### src/rtl/apb_pkg.sv
// Shared types and constants for the APB register-file slave.
package apb_pkg;

  typedef enum logic [1:0] {
    StIdle,
    StSetup,
    StAccess
  } apb_state_e;

  localparam int unsigned APB_WORD_SHIFT = 2;
  localparam int unsigned ERR_COUNT_W    = 8;

  // State is one cycle behind the bus: StSetup means the previous cycle was a setup phase.
  function automatic apb_state_e apb_next_state(input apb_state_e state,
                                                input logic       psel,
                                                input logic       penable);
    apb_state_e nxt_state;
    nxt_state = StIdle;
    case (state)
      StIdle:   if (psel && !penable) nxt_state = StSetup;
      StSetup:  if (psel && penable)  nxt_state = StAccess;
      StAccess: if (psel && !penable) nxt_state = StSetup;
      default:  nxt_state = StIdle;
    endcase
    return nxt_state;
  endfunction

endpackage

### src/rtl/apb_protocol_checker.sv
// APB phase tracker with violation counting; only built with APB_SLAVE_PROTOCOL_CHECK_EN.
module apb_protocol_checker
  import apb_pkg::*;
#(
  parameter int unsigned ADDR_WIDTH = 32
) (
  input  logic                   clk_i,
  input  logic                   rst_ni,
  input  logic                   psel_i,
  input  logic                   penable_i,
  input  logic                   pwrite_i,
  input  logic [ADDR_WIDTH-1:0]  paddr_i,
  output logic                   setup_entry_o,
  output logic                   access_ok_o,
  output logic [ERR_COUNT_W-1:0] err_count_o
);

  apb_state_e             state_q, state_d;
  logic [ADDR_WIDTH-1:0]  addr_q, addr_d;
  logic                   write_q, write_d;
  logic [ERR_COUNT_W-1:0] err_q, err_d;
  logic                   setup_entry, in_access, mismatch, violation;

  always_comb begin
    state_d     = apb_next_state(state_q, psel_i, penable_i);
    setup_entry = psel_i & ~penable_i & (state_q != StSetup);
    in_access   = (state_q == StSetup) & psel_i & penable_i;
    mismatch    = in_access & ((paddr_i != addr_q) | (pwrite_i != write_q));
    violation   = mismatch
                | ((state_q == StIdle)   & psel_i & penable_i)
                | ((state_q == StSetup)  & ~(psel_i & penable_i))
                | ((state_q == StAccess) & psel_i & penable_i);
    addr_d      = setup_entry ? paddr_i  : addr_q;
    write_d     = setup_entry ? pwrite_i : write_q;
    err_d       = err_q;
    if (violation && (err_q != '1)) err_d = err_q + 1'b1;
  end

  always_ff @(posedge clk_i or negedge rst_ni) begin
    if (!rst_ni) begin
      state_q <= StIdle;
      addr_q  <= '0;
      write_q <= 1'b0;
      err_q   <= '0;
    end else begin
      state_q <= state_d;
      addr_q  <= addr_d;
      write_q <= write_d;
      err_q   <= err_d;
    end
  end

  assign setup_entry_o = setup_entry;
  assign access_ok_o   = in_access & ~mismatch;
  assign err_count_o   = err_q;

endmodule

### src/rtl/apb_slave_regfile.sv
// APB completer with a bank of R/W registers exported in parallel.
// Define APB_SLAVE_PROTOCOL_CHECK_EN to gate writes on a clean setup/access pair and count violations.
module apb_slave_regfile
  import apb_pkg::*;
#(
  parameter int unsigned           ADDR_WIDTH = 32,
  parameter int unsigned           DATA_WIDTH = 32,
  parameter int unsigned           NUM_REGS   = 16,
  parameter logic [ADDR_WIDTH-1:0] BASE_ADDR  = '0
) (
  input  logic                           PCLK,
  input  logic                           PRESETn,
  input  logic [ADDR_WIDTH-1:0]          PADDR,
  input  logic                           PSEL,
  input  logic                           PENABLE,
  input  logic                           PWRITE,
  input  logic [DATA_WIDTH-1:0]          PWDATA,
  output logic [DATA_WIDTH-1:0]          PRDATA,
  output logic [NUM_REGS*DATA_WIDTH-1:0] regs_o,
  output logic [ERR_COUNT_W-1:0]         err_count
);

  localparam int unsigned           IdxW        = $clog2(NUM_REGS);
  localparam logic [ADDR_WIDTH-1:0] WindowBytes = ADDR_WIDTH'(NUM_REGS) << APB_WORD_SHIFT;

  logic [ADDR_WIDTH-1:0] offset;
  logic                  in_range;
  logic [IdxW-1:0]       idx;
  logic                  setup_entry;
  logic                  wr_en;

  // Unsigned subtraction folds both window bounds into a single compare.
  assign offset   = PADDR - BASE_ADDR;
  assign in_range = offset < WindowBytes;
  assign idx      = offset[IdxW+APB_WORD_SHIFT-1:APB_WORD_SHIFT];

`ifdef APB_SLAVE_PROTOCOL_CHECK_EN
  logic access_ok;

  apb_protocol_checker #(
    .ADDR_WIDTH(ADDR_WIDTH)
  ) u_checker (
    .clk_i        (PCLK),
    .rst_ni       (PRESETn),
    .psel_i       (PSEL),
    .penable_i    (PENABLE),
    .pwrite_i     (PWRITE),
    .paddr_i      (PADDR),
    .setup_entry_o(setup_entry),
    .access_ok_o  (access_ok),
    .err_count_o  (err_count)
  );

  // PADDR matches the captured setup address here, so the live decode is the captured one.
  assign wr_en = access_ok & PWRITE & in_range;
`else
  apb_state_e state_q, state_d;

  always_comb begin
    state_d = apb_next_state(state_q, PSEL, PENABLE);
  end

  always_ff @(posedge PCLK or negedge PRESETn) begin
    if (!PRESETn) begin
      state_q <= StIdle;
    end else begin
      state_q <= state_d;
    end
  end

  assign setup_entry = PSEL & ~PENABLE & (state_q != StSetup);
  assign wr_en       = PSEL & PENABLE & PWRITE & in_range;
  assign err_count   = '0;
`endif

  logic [DATA_WIDTH-1:0] regs_q [NUM_REGS];
  logic [DATA_WIDTH-1:0] regs_d [NUM_REGS];
  logic [DATA_WIDTH-1:0] prdata_q, prdata_d;

  always_comb begin
    regs_d = regs_q;
    if (wr_en) regs_d[idx] = PWDATA;
  end

  // Read through the next-state array so a write landing on the same edge is forwarded.
  always_comb begin
    prdata_d = '0;
    if (setup_entry && !PWRITE && in_range) prdata_d = regs_d[idx];
  end

  always_ff @(posedge PCLK or negedge PRESETn) begin
    if (!PRESETn) begin
      for (int i = 0; i < NUM_REGS; i++) regs_q[i] <= '0;
      prdata_q <= '0;
    end else begin
      regs_q   <= regs_d;
      prdata_q <= prdata_d;
    end
  end

  for (genvar g = 0; g < NUM_REGS; g++) begin : g_regs_out
    assign regs_o[g*DATA_WIDTH +: DATA_WIDTH] = regs_q[g];
  end

  assign PRDATA = prdata_q;

endmodule

### config.mk
export PLATFORM = ihp-sg13g2
export DESIGN_NAME = apb_slave_regfile
export DESIGN_NICKNAME = d
export VERILOG_FILES = /design/src/rtl/apb_pkg.sv /design/src/rtl/apb_protocol_checker.sv /design/src/rtl/apb_slave_regfile.sv
export SDC_FILE = /design/constraint.sdc
export NUM_CORES = 1
export LEC_CHECK = 0
export BUFFER_PORTS_ARGS = -buffer_cell sg13g2_buf_2
export CELL_PAD_IN_SITES_DETAIL_PLACEMENT = 1
export CELL_PAD_IN_SITES_GLOBAL_PLACEMENT = 2
export CORE_ASPECT_RATIO = 0.75
export CORE_UTILIZATION = 41
export CTS_CLUSTER_SIZE = 8
export DETAILED_ROUTE_END_ITERATION = 10
export PLACE_DENSITY = 0.91
export SLEW_MARGIN = 20
export SYNTH_ARGS = -nofsm -noshare
export SYNTH_HDL_FRONTEND = slang
export SYNTH_SLANG_ARGS = --single-unit
### constraint.sdc
create_clock -name PCLK -period 4.4 [get_ports PCLK]
set_input_delay 0.66 -clock PCLK [delete_from_list [all_inputs] [get_ports PCLK]]
set_output_delay 0.66 -clock PCLK [all_outputs]
set_load 0.02 [all_outputs]
==> results by group, run 1 <==
Run status
  – Status: finished, violations left
  – Violations in the final reports: fanout limit

Pwr
  – VDD IR max: 4.91 mV
  – Total power density per cell area: 179 mW/mm2
  – Static leakage: 4400 nW

STA
  – Max-fanout violation count: 1
  – Worst-margin pin slew: 0.657 ns
  – Slack of the critical path: 1.23 ns
  – Fin Hold WS: 0.249 ns
  – Fin. max-slew vios: 0
  – Worst slew slack as a fraction of its limit: 73.8%
  – Final setup violation count: 0
  – Setup repair after global routing missed its margin: false
  – Final Hold Fails: 0
  – Worst Clk Skew: 0.00926 ns
  – TNS Setup: 0 ns
  – Max Fclk: 0.316 GHz
  – Time the worst path needs with I/O delays and setup: 3.17 ns
  – Post-route clock period utilization: 72.0%

Clock tree
  – Clock buffers created by TritonCTS: 86
  – CTS Sinks: 546
  – Post-CTS setup buffers: 0
  – Clock H-tree levels: 4
  – Clock root buffer: sg13g2_buf_16
  – Latest clock arrival within the worst-skew pair: 0.34 ns
  – Post-CTS resize count: 0
  – Register clock-pin slew on the reported worst setup and hold paths: 0.03 ns
  – Number of hold buffers added after CTS: 0
  – CTS tree: built
  – Maximum buffer depth of the clock tree: 3

Worst setup path
  – Crit path buf inv count: 6
  – Arrival time worst endpoint: 3.37 ns
  – CP dominant cell by count: sg13g2_buf_1
  – Kind of end point of the critical path: flop
  – Worst path cell trace: buf_2 > buf_1 > nor2b_1 > buf_1 > nand4_1 > buf_1 > buf_1 > buf_1 > mux2_1 > or4_1 > a22oi_1 > a21oi_1
  – Largest stage delay on the critical path: 0.57 ns
  – Slack of the worst reg-to-reg path: 2.55 ns
  – Critical path type: in2reg
  – Slowest stage cell, crit path: sg13g2_nand4_1
  – Required time at the worst-slack endpoint: 4.61 ns
  – Cell family contributing the most delay on the critical path: buffers and inverters
  – Launching element type of the critical path: input port
  – Worst-path maximum fanout: 8

Placed design
  – Last weighted congestion value of the routability-driven placer: 0.592
  – Count of port buffers added during placement: 610
  – Number of instances in the placed design: 3880
  – Worst setup slack after placement: 0.821 ns
  – Area after detailed placement: 0.0622 mm2
  – Placed wire-length estimate: 140000 um

Layout
  – Area taken by multi-input logic gates: 0.0255 mm2
  – Most common library cell in the layout ignoring fill and taps: sg13g2_mux2_1
  – Layout Cells excl Fill: 3978
  – Number of nets in the final layout: 4037
  – Filler cells: 8797
  – Most used cells in the layout excluding fill and tap cells: 680 x sg13g2_mux2_1, 637 x sg13g2_buf_2, 546 x sg13g2_dfrbpq_1, 530 x sg13g2_buf_1, 488 x sg13g2_nand2_1
  – Synthesis-to-finish area growth: 19.3%
  – Ratio of cells with drive above 1 in the final layout: 18.9%
  – Area of all placed cells without fillers: 0.0667 mm2
  – Count of antenna diodes in the layout: 0
  – Seq. cell area: 0.0267 mm2

Logic synthesis
  – Number of instances in the synthesized netlist: 3049
  – Total standard cell area after synthesis: 0.0559 mm2
  – Library cell with the largest summed area after synthesis: sg13g2_dfrbpq_1
  – Synthesized area per cell: 18.3 um2
  – Seq/Total Area, Yosys: 47.9%
  – Number of warning messages in the yosys log: 1
  – Flops & latches, synth: 546
  – Count of unique library cells instantiated by Yosys: 24
  – Top post-synthesis cells by area: sg13g2_dfrbpq_1 48%, sg13g2_mux2_1 22%, sg13g2_nand2_1 6.3%
  – Area share of the largest cell type after synthesis: 47.9%

Global routing
  – Wire length of the first global-routing pass: 247000 um
  – Total congestion overflow after global routing: 0
  – GRT Total Usage: 13.4%
  – Pin count of the biggest net entering global routing: 17
  – Number of antenna violations at the first check in global routing: 0
  – Vias in the first global route: 27791

Floorplan
  – Tap cells: 0
  – Number of placement rows: 84
  – Die area: 0.164 mm2
  – Number of primary I/O pins: 621
  – Die height: 355 um
  – Initial core utilization: 41.3%
  – Die X-Extent: 461 um
  – Core region area: 0.135 mm2

Run
  – Number of maximum-capacitance constraint violations: 0

Min path
  – Worst hold path type: reg2reg

Drt
  – Metal3 WL post-DR: 88100 um
  – Via count: 26740
  – DRC violation total after the first TritonRoute iteration: 1510
  – Remaining number of nets flagged by the antenna check after routing: 0
  – Drc violations: 0
  – Vias per cell: 6.72
  – Routed length on Metal4: 5560 um
  – Routed Wire Length: 175000 um
  – Router iterations before antenna repair: 5
  – Mean routed wirelength per cell: 44.1 um
  – Routed Metal2 length: 81500 um
==> power breakdown <==
| part | total (mW) | internal, mW | switching (mW) |
|---|---|---|---|
| registers | 6.72 | 6.72 | 0.000148 |
| logic | 0.345 | 0.0676 | 0.277 |
| clock network | 4.89 | 3.23 | 1.65 |
| total | 12.0 | 10.0 | 1.93 |
==> layout make-up <==
type                            count  share of cell area [%]
Sequential cell                   546                    40.1
Multi-Input combinational cell   2129                    38.3
Timing Repair Buffer             1176                    14.6
Clock buffer                       98                    6.67
Inverter                           21                   0.171
Tie cell                            8                  0.0871
==> cell usage after synthesis <==
master / count
sg13g2_a21oi_1: 32
sg13g2_a22oi_1: 64
sg13g2_and2_1: 374
sg13g2_and3_1: 2
sg13g2_and4_1: 3
sg13g2_buf_1: 212
sg13g2_buf_16: 5
sg13g2_buf_2: 87
sg13g2_buf_4: 24
sg13g2_buf_8: 24
sg13g2_dfrbpq_1: 546
sg13g2_inv_1: 21
sg13g2_mux2_1: 680
sg13g2_mux4_1: 5
sg13g2_nand2_1: 488
sg13g2_nand2b_1: 1
sg13g2_nand3b_1: 1
sg13g2_nand4_1: 48
sg13g2_nor2_1: 5
sg13g2_nor2b_1: 5
sg13g2_nor4_2: 6
sg13g2_o21ai_1: 324
sg13g2_or4_1: 91
sg13g2_tielo: 1
==> stage by stage <==
step	util (%)	total power, mW
global route	49.3	12.1
CTS	49.3	11.9
finish	49.3	12.0
global placement	46.0	7.11
detailed placement	46.0	7.11
floorplan	-	6.92
==> per-layer routing <==
layer	up-vias	track usage (%)	part of all wire [%]
Metal4	16	0.417	3.2
Metal3	684	24.4	50
Metal2	13253	29.4	46
Metal1	12787	-	-
Metal5	-	0	0.097
==> final timing paths <==
check | cells past startpoint | endpoint | start
worst max-delay path | 12 | PRDATA[25] | PADDR[3]
min in group asynchronous | 2 | regs_o[86] | PRESETn
max in group asynchronous | 7 | regs_o[490] | PRESETn
worst min register to register | 1 | state_q[0] | state_q[0]
worst min-delay path | 1 | state_q[0] | state_q[0]
worst max register to register | 7 | PRDATA[4] | state_q[0]
==> state kept, by name, summed over array words and instances, names as in the netlist <==
signal	cells
state_q	2
regs_o	512
PRDATA	32
==> kinds of logic (layout without fill, tap and decap cells) <==
group           Yosys count  count (layout)  share of synthesized area (%)
simple gates           1024            1024                           16.3
buf+inv                 373            1295                           6.41
compound gates          420             420                           7.02
flops                   546             546                           47.9
mux                     685             685                           22.4
other cells               1               8                         0.0130
==> worst register-to-register path: stages (launching register included) <==
cell             delay [ns]
sg13g2_dfrbpq_1        0.17
sg13g2_nor2b_1         0.08
sg13g2_nor2_1          0.07
sg13g2_and4_1          0.17
sg13g2_nand3b_1        0.47
sg13g2_buf_1           0.35
sg13g2_buf_1           0.20
sg13g2_a21oi_1         0.18
(Power assumes the default switching activity.)
==> inputs of run 2 (changes only) <==
--- a/config.mk
+++ b/config.mk
@@ -5,14 +5,15 @@
 export SDC_FILE = /design/constraint.sdc
 export NUM_CORES = 1
 export LEC_CHECK = 0
+export ABC_AREA = 1
 export BUFFER_PORTS_ARGS = -buffer_cell sg13g2_buf_2
 export CELL_PAD_IN_SITES_DETAIL_PLACEMENT = 1
 export CELL_PAD_IN_SITES_GLOBAL_PLACEMENT = 2
 export CORE_ASPECT_RATIO = 0.75
-export CORE_UTILIZATION = 41
+export CORE_UTILIZATION = 38
 export CTS_CLUSTER_SIZE = 8
 export DETAILED_ROUTE_END_ITERATION = 10
-export PLACE_DENSITY = 0.91
+export PLACE_DENSITY = 0.87
 export SLEW_MARGIN = 20
 export SYNTH_ARGS = -nofsm -noshare
 export SYNTH_HDL_FRONTEND = slang
==> constraint.sdc (replaced) <==
create_clock -name PCLK -period 3.1 [get_ports PCLK]
set_input_delay 0.465 -clock PCLK [delete_from_list [all_inputs] [get_ports PCLK]]
set_output_delay 0.465 -clock PCLK [all_outputs]
set_load 0.02 [all_outputs]
==> run 2 against run 1 <==
- the run still ends with fanout limit unresolved
- total power increased by 43%
- utilization shrank 5.0 points
- clock-buffer cell count is the same
- clock power increased by 42%
- global-route usage down 0.29 points
- area after synthesis rose by 5.8%
- synthesized cell count grew 19%
- clock skew grew 0.0087 ns
- largest cell class unchanged
- largest power group unchanged
==> results by group, run 2 <==
Pwr
  – Total power density per cell area: 252 mW/mm2 (was 179 mW/mm2)
  – PnR Total Power: 17.1 mW (was 12.0 mW)
  – VDD IR max: 19.6 mV (was 4.91 mV)
  – Static leakage: 5380 nW (was 4400 nW)

Logic synthesis
  – Synthesized area per cell: 16.3 um2 (was 18.3 um2)
  – Flops & latches, synth: 546 (unchanged)
  – Most repeated cell in the gate-level netlist after synthesis: sg13g2_dfrbpq_1 (was sg13g2_mux2_1)
  – Count of unique library cells instantiated by Yosys: 25 (was 24)
  – Top post-synthesis cells by area: sg13g2_dfrbpq_1 45%, sg13g2_nand3_1 8.1%, sg13g2_and2_1 7.9% (was sg13g2_dfrbpq_1 48%, sg13g2_mux2_1 22%, sg13g2_nand2_1 6.3%)
  – Library cell with the largest summed area after synthesis: sg13g2_dfrbpq_1 (unchanged)
  – Number of instances in the synthesized netlist: 3623 (was 3049)
  – Dominant register cell in the synthesized netlist: sg13g2_dfrbpq_1 (unchanged)
  – Number of warning messages in the yosys log: 1 (unchanged)
  – Total standard cell area after synthesis: 0.0591 mm2 (was 0.0559 mm2)
  – Top cells by instance count after synthesis: 546 x sg13g2_dfrbpq_1, 530 x sg13g2_nand3_1, 512 x sg13g2_and2_1, 509 x sg13g2_nand2b_1, 352 x sg13g2_nand4_1 (was 680 x sg13g2_mux2_1, 546 x sg13g2_dfrbpq_1, 488 x sg13g2_nand2_1, 374 x sg13g2_and2_1, 324 x sg13g2_o21ai_1)
  – Area share of the largest cell type after synthesis: 45.3% (was 47.9%)
  – Seq/Total Area, Yosys: 45.3% (was 47.9%)

Worst setup path
  – Arrival time worst endpoint: 2.72 ns (was 3.37 ns)
  – Worst-path maximum fanout: 8 (unchanged)
  – CP dominant cell by count: sg13g2_nor2_2 (was sg13g2_buf_1)
  – Cell family contributing the most delay on the critical path: simple AND/OR/NAND/NOR gates (was buffers and inverters)
  – Critical path type: in2reg (unchanged)
  – Launching element type of the critical path: input port (unchanged)
  – Crit path buf inv count: 5 (was 6)
  – Largest stage delay on the critical path: 0.34 ns (was 0.57 ns)
  – Slowest stage cell, crit path: sg13g2_nand3_1 (was sg13g2_nand4_1)
  – Kind of end point of the critical path: flop (unchanged)
  – Levels on crit path: 18 (was 12)
  – Worst path cell trace: buf_2 > nor2_2 > nand2_2 > nor2_2 > nand2_2 > nor3_2 > buf_8 > buf_1 > nand3_1 > buf_2 > buf_1 > nand2b_1 > nand3_1 > nand2_2 > nor2_2 > nor2_2 > nor2_2 > a21oi_2 (was buf_2 > buf_1 > nor2b_1 > buf_1 > nand4_1 > buf_1 > buf_1 > buf_1 > mux2_1 > or4_1 > a22oi_1 > a21oi_1)
  – Number of cells traversed by the worst register-to-register path: 5 (was 7)
  – Required time at the worst-slack endpoint: 3.32 ns (was 4.61 ns)

Clock tree
  – CTS Sinks: 546 (unchanged)
  – Register clock-pin slew on the reported worst setup and hold paths: 0.03 ns (about the same)
  – Clock root buffer: sg13g2_buf_16 (unchanged)
  – Latest clock arrival within the worst-skew pair: 0.35 ns (was 0.34 ns)
  – Post-CTS setup buffers: 0 (unchanged)
  – Number of hold buffers added after CTS: 0 (unchanged)
  – Clock buffers created by TritonCTS: 86 (unchanged)
  – Clock H-tree levels: 4 (unchanged)
  – CTS tree: built (unchanged)
  – Post-CTS resize count: 0 (unchanged)
  – Maximum buffer depth of the clock tree: 3 (unchanged)

Drt
  – DRC violation total after the first TritonRoute iteration: 1802 (was 1510)
  – Routed Wire Length: 192000 um (was 175000 um)
  – Remaining number of nets flagged by the antenna check after routing: 0 (unchanged)
  – Drc violations: 0 (unchanged)
  – Mean routed wirelength per cell: 41.9 um (was 44.1 um)
  – Via count: 29315 (was 26740)
  – Vias per cell: 6.38 (was 6.72)
  – Router iterations before antenna repair: 5 (unchanged)

Floorplan
  – Number of primary I/O pins: 621 (unchanged)
  – Die area: 0.185 mm2 (was 0.164 mm2)
  – Core region area: 0.153 mm2 (was 0.135 mm2)
  – Die X-Extent: 490 um (was 461 um)
  – Die height: 377 um (was 355 um)
  – Tap cells: 0 (unchanged)
  – Initial core utilization: 38.6% (was 41.3%)
  – Number of placement rows: 89 (was 84)

STA
  – Worst Clk Skew: 0.0180 ns (was 0.00926 ns)
  – Final Hold Fails: 0 (unchanged)
  – Fin. max-slew vios: 0 (unchanged)
  – Worst-margin pin slew: 0.509 ns (was 0.657 ns)
  – Max Fclk: 0.400 GHz
  – Slack of the critical path: 0.600 ns (was 1.23 ns)
  – Max-fanout violation count: 1 (unchanged)
  – Worst slew slack as a fraction of its limit: 79.7% (was 73.8%)
  – TNS Setup: 0 ns (unchanged)
  – Final setup violation count: 0 (unchanged)
  – Setup repair after global routing missed its margin: false (unchanged)
  – Time the worst path needs with I/O delays and setup: 2.50 ns
  – Post-route clock period utilization: 80.6%

Run status
  – Violations in the final reports: fanout limit (unchanged)
  – Status: finished, violations left (unchanged)

Layout
  – Area taken by multi-input logic gates: 0.0262 mm2 (was 0.0255 mm2)
  – Seq. cell area: 0.0267 mm2 (unchanged)
  – Number of flip-flops in the largest register: 512 (unchanged)
  – Most used cells in the layout excluding fill and tap cells: 643 x sg13g2_buf_2, 546 x sg13g2_dfrbpq_1, 530 x sg13g2_nand3_1, 525 x sg13g2_buf_1, 512 x sg13g2_and2_1 (was 680 x sg13g2_mux2_1, 637 x sg13g2_buf_2, 546 x sg13g2_dfrbpq_1, 530 x sg13g2_buf_1, 488 x sg13g2_nand2_1)
  – Synthesis-to-finish area growth: 14.7% (was 19.3%)
  – Ratio of cells with drive above 1 in the final layout: 30.6% (was 18.9%)
  – Most common library cell in the layout ignoring fill and taps: sg13g2_buf_2 (was sg13g2_mux2_1)
  – Number of nets in the final layout: 4654 (was 4037)
  – Filler cells: 10631 (was 8797)

Placed design
  – Placed wire-length estimate: 159000 um (was 140000 um)
  – Last weighted congestion value of the routability-driven placer: 0.575 (was 0.592)
  – Worst setup slack after placement: 0.202 ns (was 0.821 ns)
  – Count of port buffers added during placement: 610 (unchanged)

Global routing
  – Wire length of the first global-routing pass: 270000 um (was 247000 um)
  – GRT Total Usage: 13.2% (was 13.4%)
  – Number of antenna violations at the first check in global routing: 0 (unchanged)
  – Pin count of the biggest net entering global routing: 17 (unchanged)
  – Total congestion overflow after global routing: 0 (unchanged)
  – Vias in the first global route: 31050 (was 27791)

Min path
  – Number of stages on the worst hold path: 1 (unchanged)
  – Worst hold path type: reg2reg (unchanged)

Run
  – Number of maximum-capacitance constraint violations: 0 (unchanged)
-- run 2: metrics by stage --
step	hold WS (ns)	util [%]	area (um2)	std cells
2_1_floorplan	0.235	-	59100	3630
5_1_grt	0.205	44.3	67800	4595
3_5_place_dp	0.262	41.4	63300	4497
6_report	0.272	44.3	67800	4596
4_1_cts	0.187	44.3	67800	4595
3_3_place_gp	0.244	41.4	63300	4497
-- run 2: routing by layer --
metal	vias up	GRT usage, %	wire, um
Metal1	14400	-	-
Metal5	-	0	251
Metal2	14257	30.1	94300
Metal4	21	0.350	5070
Metal3	637	22.8	92800
-- run 2: logic make-up after synthesis --
logic type      Yosys count  share of synthesized area (%)
compound gates           32                          0.786
buf+inv                 364                           10.4
flops                   546                           45.3
other cells               1                         0.0123
simple gates           2680                           43.5
-- run 2: final cells by class --
type                            count  area share, %
Sequential cell                   546           39.5
Antenna cell                        1        0.00803
Inverter                           52          0.760
Timing Repair Buffer             1179           14.5
Tie cell                            8         0.0857
Multi-Input combinational cell   2712           38.6
Clock buffer                       98           6.56
-- run 2: path summary, 6_finish.rpt --
| kind | start | end | slack, ns |
|---|---|---|---|
| min reg2reg | state_q[0] | state_q[0] | 0.27 |
| min | state_q[0] | state_q[0] | 0.27 |
| max | PADDR[11] | PRDATA[24] | 0.60 |
| max in group asynchronous | PRESETn | regs_o[43] | 1.71 |
| max reg2reg | state_q[0] | PRDATA[14] | 1.86 |
| min in group asynchronous | PRESETn | regs_o[360] | 0.45 |
-- run 2: power breakdown --
| group | switching (mW) | internal, mW | total (mW) |
|---|---|---|---|
| Combinational | 0.456 | 0.125 | 0.582 |
| Sequential | 0.000280 | 9.54 | 9.54 |
| Clock | 2.37 | 4.59 | 6.96 |
| Total | 2.83 | 14.3 | 17.1 |
-- run 2: worst register-to-register path: stages, from the launching register on --
cell and delay, ns:
sg13g2_dfrbpq_1 0.18, sg13g2_nand2b_1 0.08, sg13g2_nand3_1 0.06, sg13g2_buf_1 0.36
sg13g2_buf_1 0.36, sg13g2_a21oi_2 0.06
==> inputs of run 3 (changes only) <==
--- a/config.mk
+++ b/config.mk
@@ -10,10 +10,10 @@
 export CELL_PAD_IN_SITES_DETAIL_PLACEMENT = 1
 export CELL_PAD_IN_SITES_GLOBAL_PLACEMENT = 2
 export CORE_ASPECT_RATIO = 0.75
-export CORE_UTILIZATION = 38
+export CORE_UTILIZATION = 34
 export CTS_CLUSTER_SIZE = 8
 export DETAILED_ROUTE_END_ITERATION = 10
-export PLACE_DENSITY = 0.87
+export PLACE_DENSITY = 0.82
 export SLEW_MARGIN = 20
 export SYNTH_ARGS = -nofsm -noshare
 export SYNTH_HDL_FRONTEND = slang
==> constraint.sdc (replaced) <==
create_clock -name PCLK -period 2.15 [get_ports PCLK]
set_input_delay 0.3225 -clock PCLK [delete_from_list [all_inputs] [get_ports PCLK]]
set_output_delay 0.3225 -clock PCLK [all_outputs]
set_load 0.02 [all_outputs]
==> run 3 against run 2 <==
- the run still ends with fanout limit unresolved
- die area rose by 11%
- sequential share of layout area fell by 1.7 points
- hold slack worse by 0.15 ns
- flip-flop and latch count unchanged
- routed wire length up 5.8%
- global-route usage shrank 0.66 points
- via count rose by 2.5%
- clock skew is 0.0020 ns lower
- worst setup slack lost 0.50 ns
- clock power rose by 45%
- total power is 45% higher
- largest cell class unchanged
==> results by group, run 3 (synthesis results as in run 2) <==
STA
  – Worst Clk Skew: 0.0159 ns (was 0.0180 ns)
  – Max-fanout violation count: 1 (unchanged)
  – Final setup violation count: 0 (unchanged)
  – TNS Setup: 0 ns (unchanged)
  – Fin Hold WS: 0.125 ns (was 0.272 ns)
  – Fin. max-slew vios: 0 (unchanged)
  – Time the worst path needs with I/O delays and setup: 2.05 ns
  – Worst-margin pin slew: 0.314 ns (was 0.509 ns)
  – Max Fclk: 0.488 GHz
  – Setup repair after global routing missed its margin: false (unchanged)
  – Post-route clock period utilization: 95.3%
  – Final Hold Fails: 0 (unchanged)
  – Worst slew slack as a fraction of its limit: 87.5% (was 79.7%)
  – Slack of the critical path: 0.101 ns (was 0.600 ns)

Run status
  – Violations in the final reports: fanout limit (unchanged)
  – Status: finished, violations left (unchanged)

Drt
  – Mean routed wirelength per cell: 42.1 um (was 41.9 um)
  – Router iterations before antenna repair: 6 (was 5)
  – Remaining number of nets flagged by the antenna check after routing: 0 (unchanged)
  – Routed Wire Length: 204000 um (was 192000 um)
  – Drc violations: 0 (unchanged)
  – DRC violation total after the first TritonRoute iteration: 1709 (was 1802)
  – Vias per cell: 6.20 (was 6.38)
  – Via count: 30038 (was 29315)

Floorplan
  – Number of primary I/O pins: 621 (unchanged)
  – Number of placement rows: 95 (was 89)
  – Tap cells: 0 (unchanged)
  – Die X-Extent: 516 um (was 490 um)
  – Core region area: 0.173 mm2 (was 0.153 mm2)
  – Die area: 0.205 mm2 (was 0.185 mm2)
  – Initial core utilization: 34.2% (was 38.6%)
  – Die height: 396 um (was 377 um)

Worst setup path
  – Startpoint of the worst register-to-register path: state_q[1] (was state_q[0])
  – Start point of the critical path: PADDR[14] (was PADDR[11])
  – Slowest stage cell, crit path: sg13g2_buf_4 (was sg13g2_nand3_1)
  – Arrival time worst endpoint: 2.26 ns (was 2.72 ns)
  – Worst path cell trace: buf_2 > nor2_2 > nand2_2 > nor2_2 > nand2_2 > nor3_2 > buf_4 > buf_2 > nand3_1 > buf_4 > buf_2 > buf_1 > nand2b_1 > nand3_1 > nand2_1 > nor2_2 > nor2_2 > nor2_2 > a21oi_2 (was buf_2 > nor2_2 > nand2_2 > nor2_2 > nand2_2 > nor3_2 > buf_8 > buf_1 > nand3_1 > buf_2 > buf_1 > nand2b_1 > nand3_1 > nand2_2 > nor2_2 > nor2_2 > nor2_2 > a21oi_2)
  – Critical path type: in2reg (unchanged)
  – Kind of end point of the critical path: flop (unchanged)
  – CP dominant cell by count: sg13g2_nor2_2 (unchanged)
  – Crit path buf inv count: 6 (was 5)
  – Cell family contributing the most delay on the critical path: simple AND/OR/NAND/NOR gates (unchanged)
  – Largest stage delay on the critical path: 0.20 ns (was 0.34 ns)
  – Launching element type of the critical path: input port (unchanged)
  – Worst-path maximum fanout: 8 (unchanged)
  – Required time at the worst-slack endpoint: 2.37 ns (was 3.32 ns)

Layout
  – Ratio of cells with drive above 1 in the final layout: 32.7% (was 30.6%)
  – Number of nets in the final layout: 4900 (was 4654)
  – Area of all placed cells without fillers: 0.0708 mm2 (was 0.0678 mm2)
  – Core Util, Final: 41.0% (was 44.3%)
  – Synthesis-to-finish area growth: 19.9% (was 14.7%)
  – Most common library cell in the layout ignoring fill and taps: sg13g2_buf_2 (unchanged)
  – Layout Cells excl Fill: 4841 (was 4596)
  – Most used cells in the layout excluding fill and tap cells: 728 x sg13g2_buf_2, 590 x sg13g2_buf_1, 546 x sg13g2_dfrbpq_1, 530 x sg13g2_nand3_1, 512 x sg13g2_and2_1 (was 643 x sg13g2_buf_2, 546 x sg13g2_dfrbpq_1, 530 x sg13g2_nand3_1, 525 x sg13g2_buf_1, 512 x sg13g2_and2_1)
  – Number of flip-flops in the largest register: 512 (unchanged)
  – Count of antenna diodes in the layout: 0 (was 1)

Clock tree
  – Number of hold buffers added after CTS: 0 (unchanged)
  – Clock buffers created by TritonCTS: 86 (unchanged)
  – Maximum buffer depth of the clock tree: 3 (unchanged)
  – Register clock-pin slew on the reported worst setup and hold paths: 0.02 ns (was 0.03 ns)
  – Clock root buffer: sg13g2_buf_16 (unchanged)
  – Latest clock arrival within the worst-skew pair: 0.36 ns (was 0.35 ns)
  – CTS Sinks: 546 (unchanged)
  – Clock H-tree levels: 4 (unchanged)
  – Post-CTS setup buffers: 0 (unchanged)
  – Post-CTS resize count: 0 (unchanged)
  – CTS tree: built (unchanged)

Global routing
  – GRT Total Usage: 12.5% (was 13.2%)
  – Vias in the first global route: 31937 (was 31050)
  – Wire length of the first global-routing pass: 282000 um (was 270000 um)
  – Number of antenna violations at the first check in global routing: 1 (was 0)
  – Total congestion overflow after global routing: 0 (unchanged)
  – Pin count of the biggest net entering global routing: 17 (unchanged)

Min path
  – Launch instance of the worst min-delay path: PENABLE (was state_q[0])
  – Worst hold path type: in2reg (was reg2reg)

Placed design
  – Number of instances in the placed design: 4743 (was 4497)
  – Area after detailed placement: 0.0664 mm2 (was 0.0633 mm2)
  – Placed wire-length estimate: 169000 um (was 159000 um)
  – Last weighted congestion value of the routability-driven placer: 0.555 (was 0.575)
  – Count of port buffers added during placement: 610 (unchanged)
  – Worst setup slack after placement: -0.241 ns (was 0.202 ns)

Run
  – Number of maximum-capacitance constraint violations: 0 (unchanged)

Pwr
  – PnR Total Power: 24.8 mW (was 17.1 mW)
  – Static leakage: 6430 nW (was 5380 nW)
  – Total power density per cell area: 350 mW/mm2 (was 252 mW/mm2)
  – VDD IR max: 12.0 mV (was 19.6 mV)
==> run 3: changes by cell type in the layout (fill, tap and decap cells not counted), sizes merged <==
cell,previous run,this run
buf,1277,1523
antennanp,1,0
==> run 3: area by class of cell <==
| class | instances | area (um2) |
|---|---|---|
| fill | 12184 | 102000 |
| sequential | 546 | 26700 |
| multi-input combinational | 2712 | 26200 |
| timing repair buffer | 1425 | 12900 |
| clock buffer | 98 | 4450 |
| inverter | 52 | 515 |
| tie | 8 | 58.1 |
==> run 3: worst paths after layout <==
path | to | slack (ns) | cells after the start
min reg2reg | state_q[0] | 0.26 | 1
max in group asynchronous | regs_o[197] | 1.10 | 4
min in group asynchronous | regs_o[67] | 0.46 | 2
max reg2reg | PRDATA[1] | 1.08 | 5
min | state_q[0] | 0.12 | 2
max | PRDATA[1] | 0.10 | 19
==> run 3: metal layers <==
| metal | up-vias | routed length [um] | global-route usage (%) |
|---|---|---|---|
| Metal2 | 14566 | 100000 | 28.0 |
| Metal5 | - | 36 | 0 |
| Metal1 | 14902 | - | - |
| Metal4 | 6 | 4560 | 0.342 |
| Metal3 | 564 | 98900 | 22.1 |
==> run 3: worst register-to-register path: cells and delay by family (launching register included) <==
family / cells / stage delay (ns)
flops: 1 / 0.17
buf+inv: 2 / 0.42
compound gates: 1 / 0.14
simple gates: 2 / 0.20
==> run 3: where the power goes <==
| part | switching, mW | internal, mW | total, mW |
|---|---|---|---|
| Combinational | 0.690 | 0.239 | 0.929 |
| Sequential | 0.000355 | 13.8 | 13.8 |
| Clock | 3.46 | 6.61 | 10.1 |
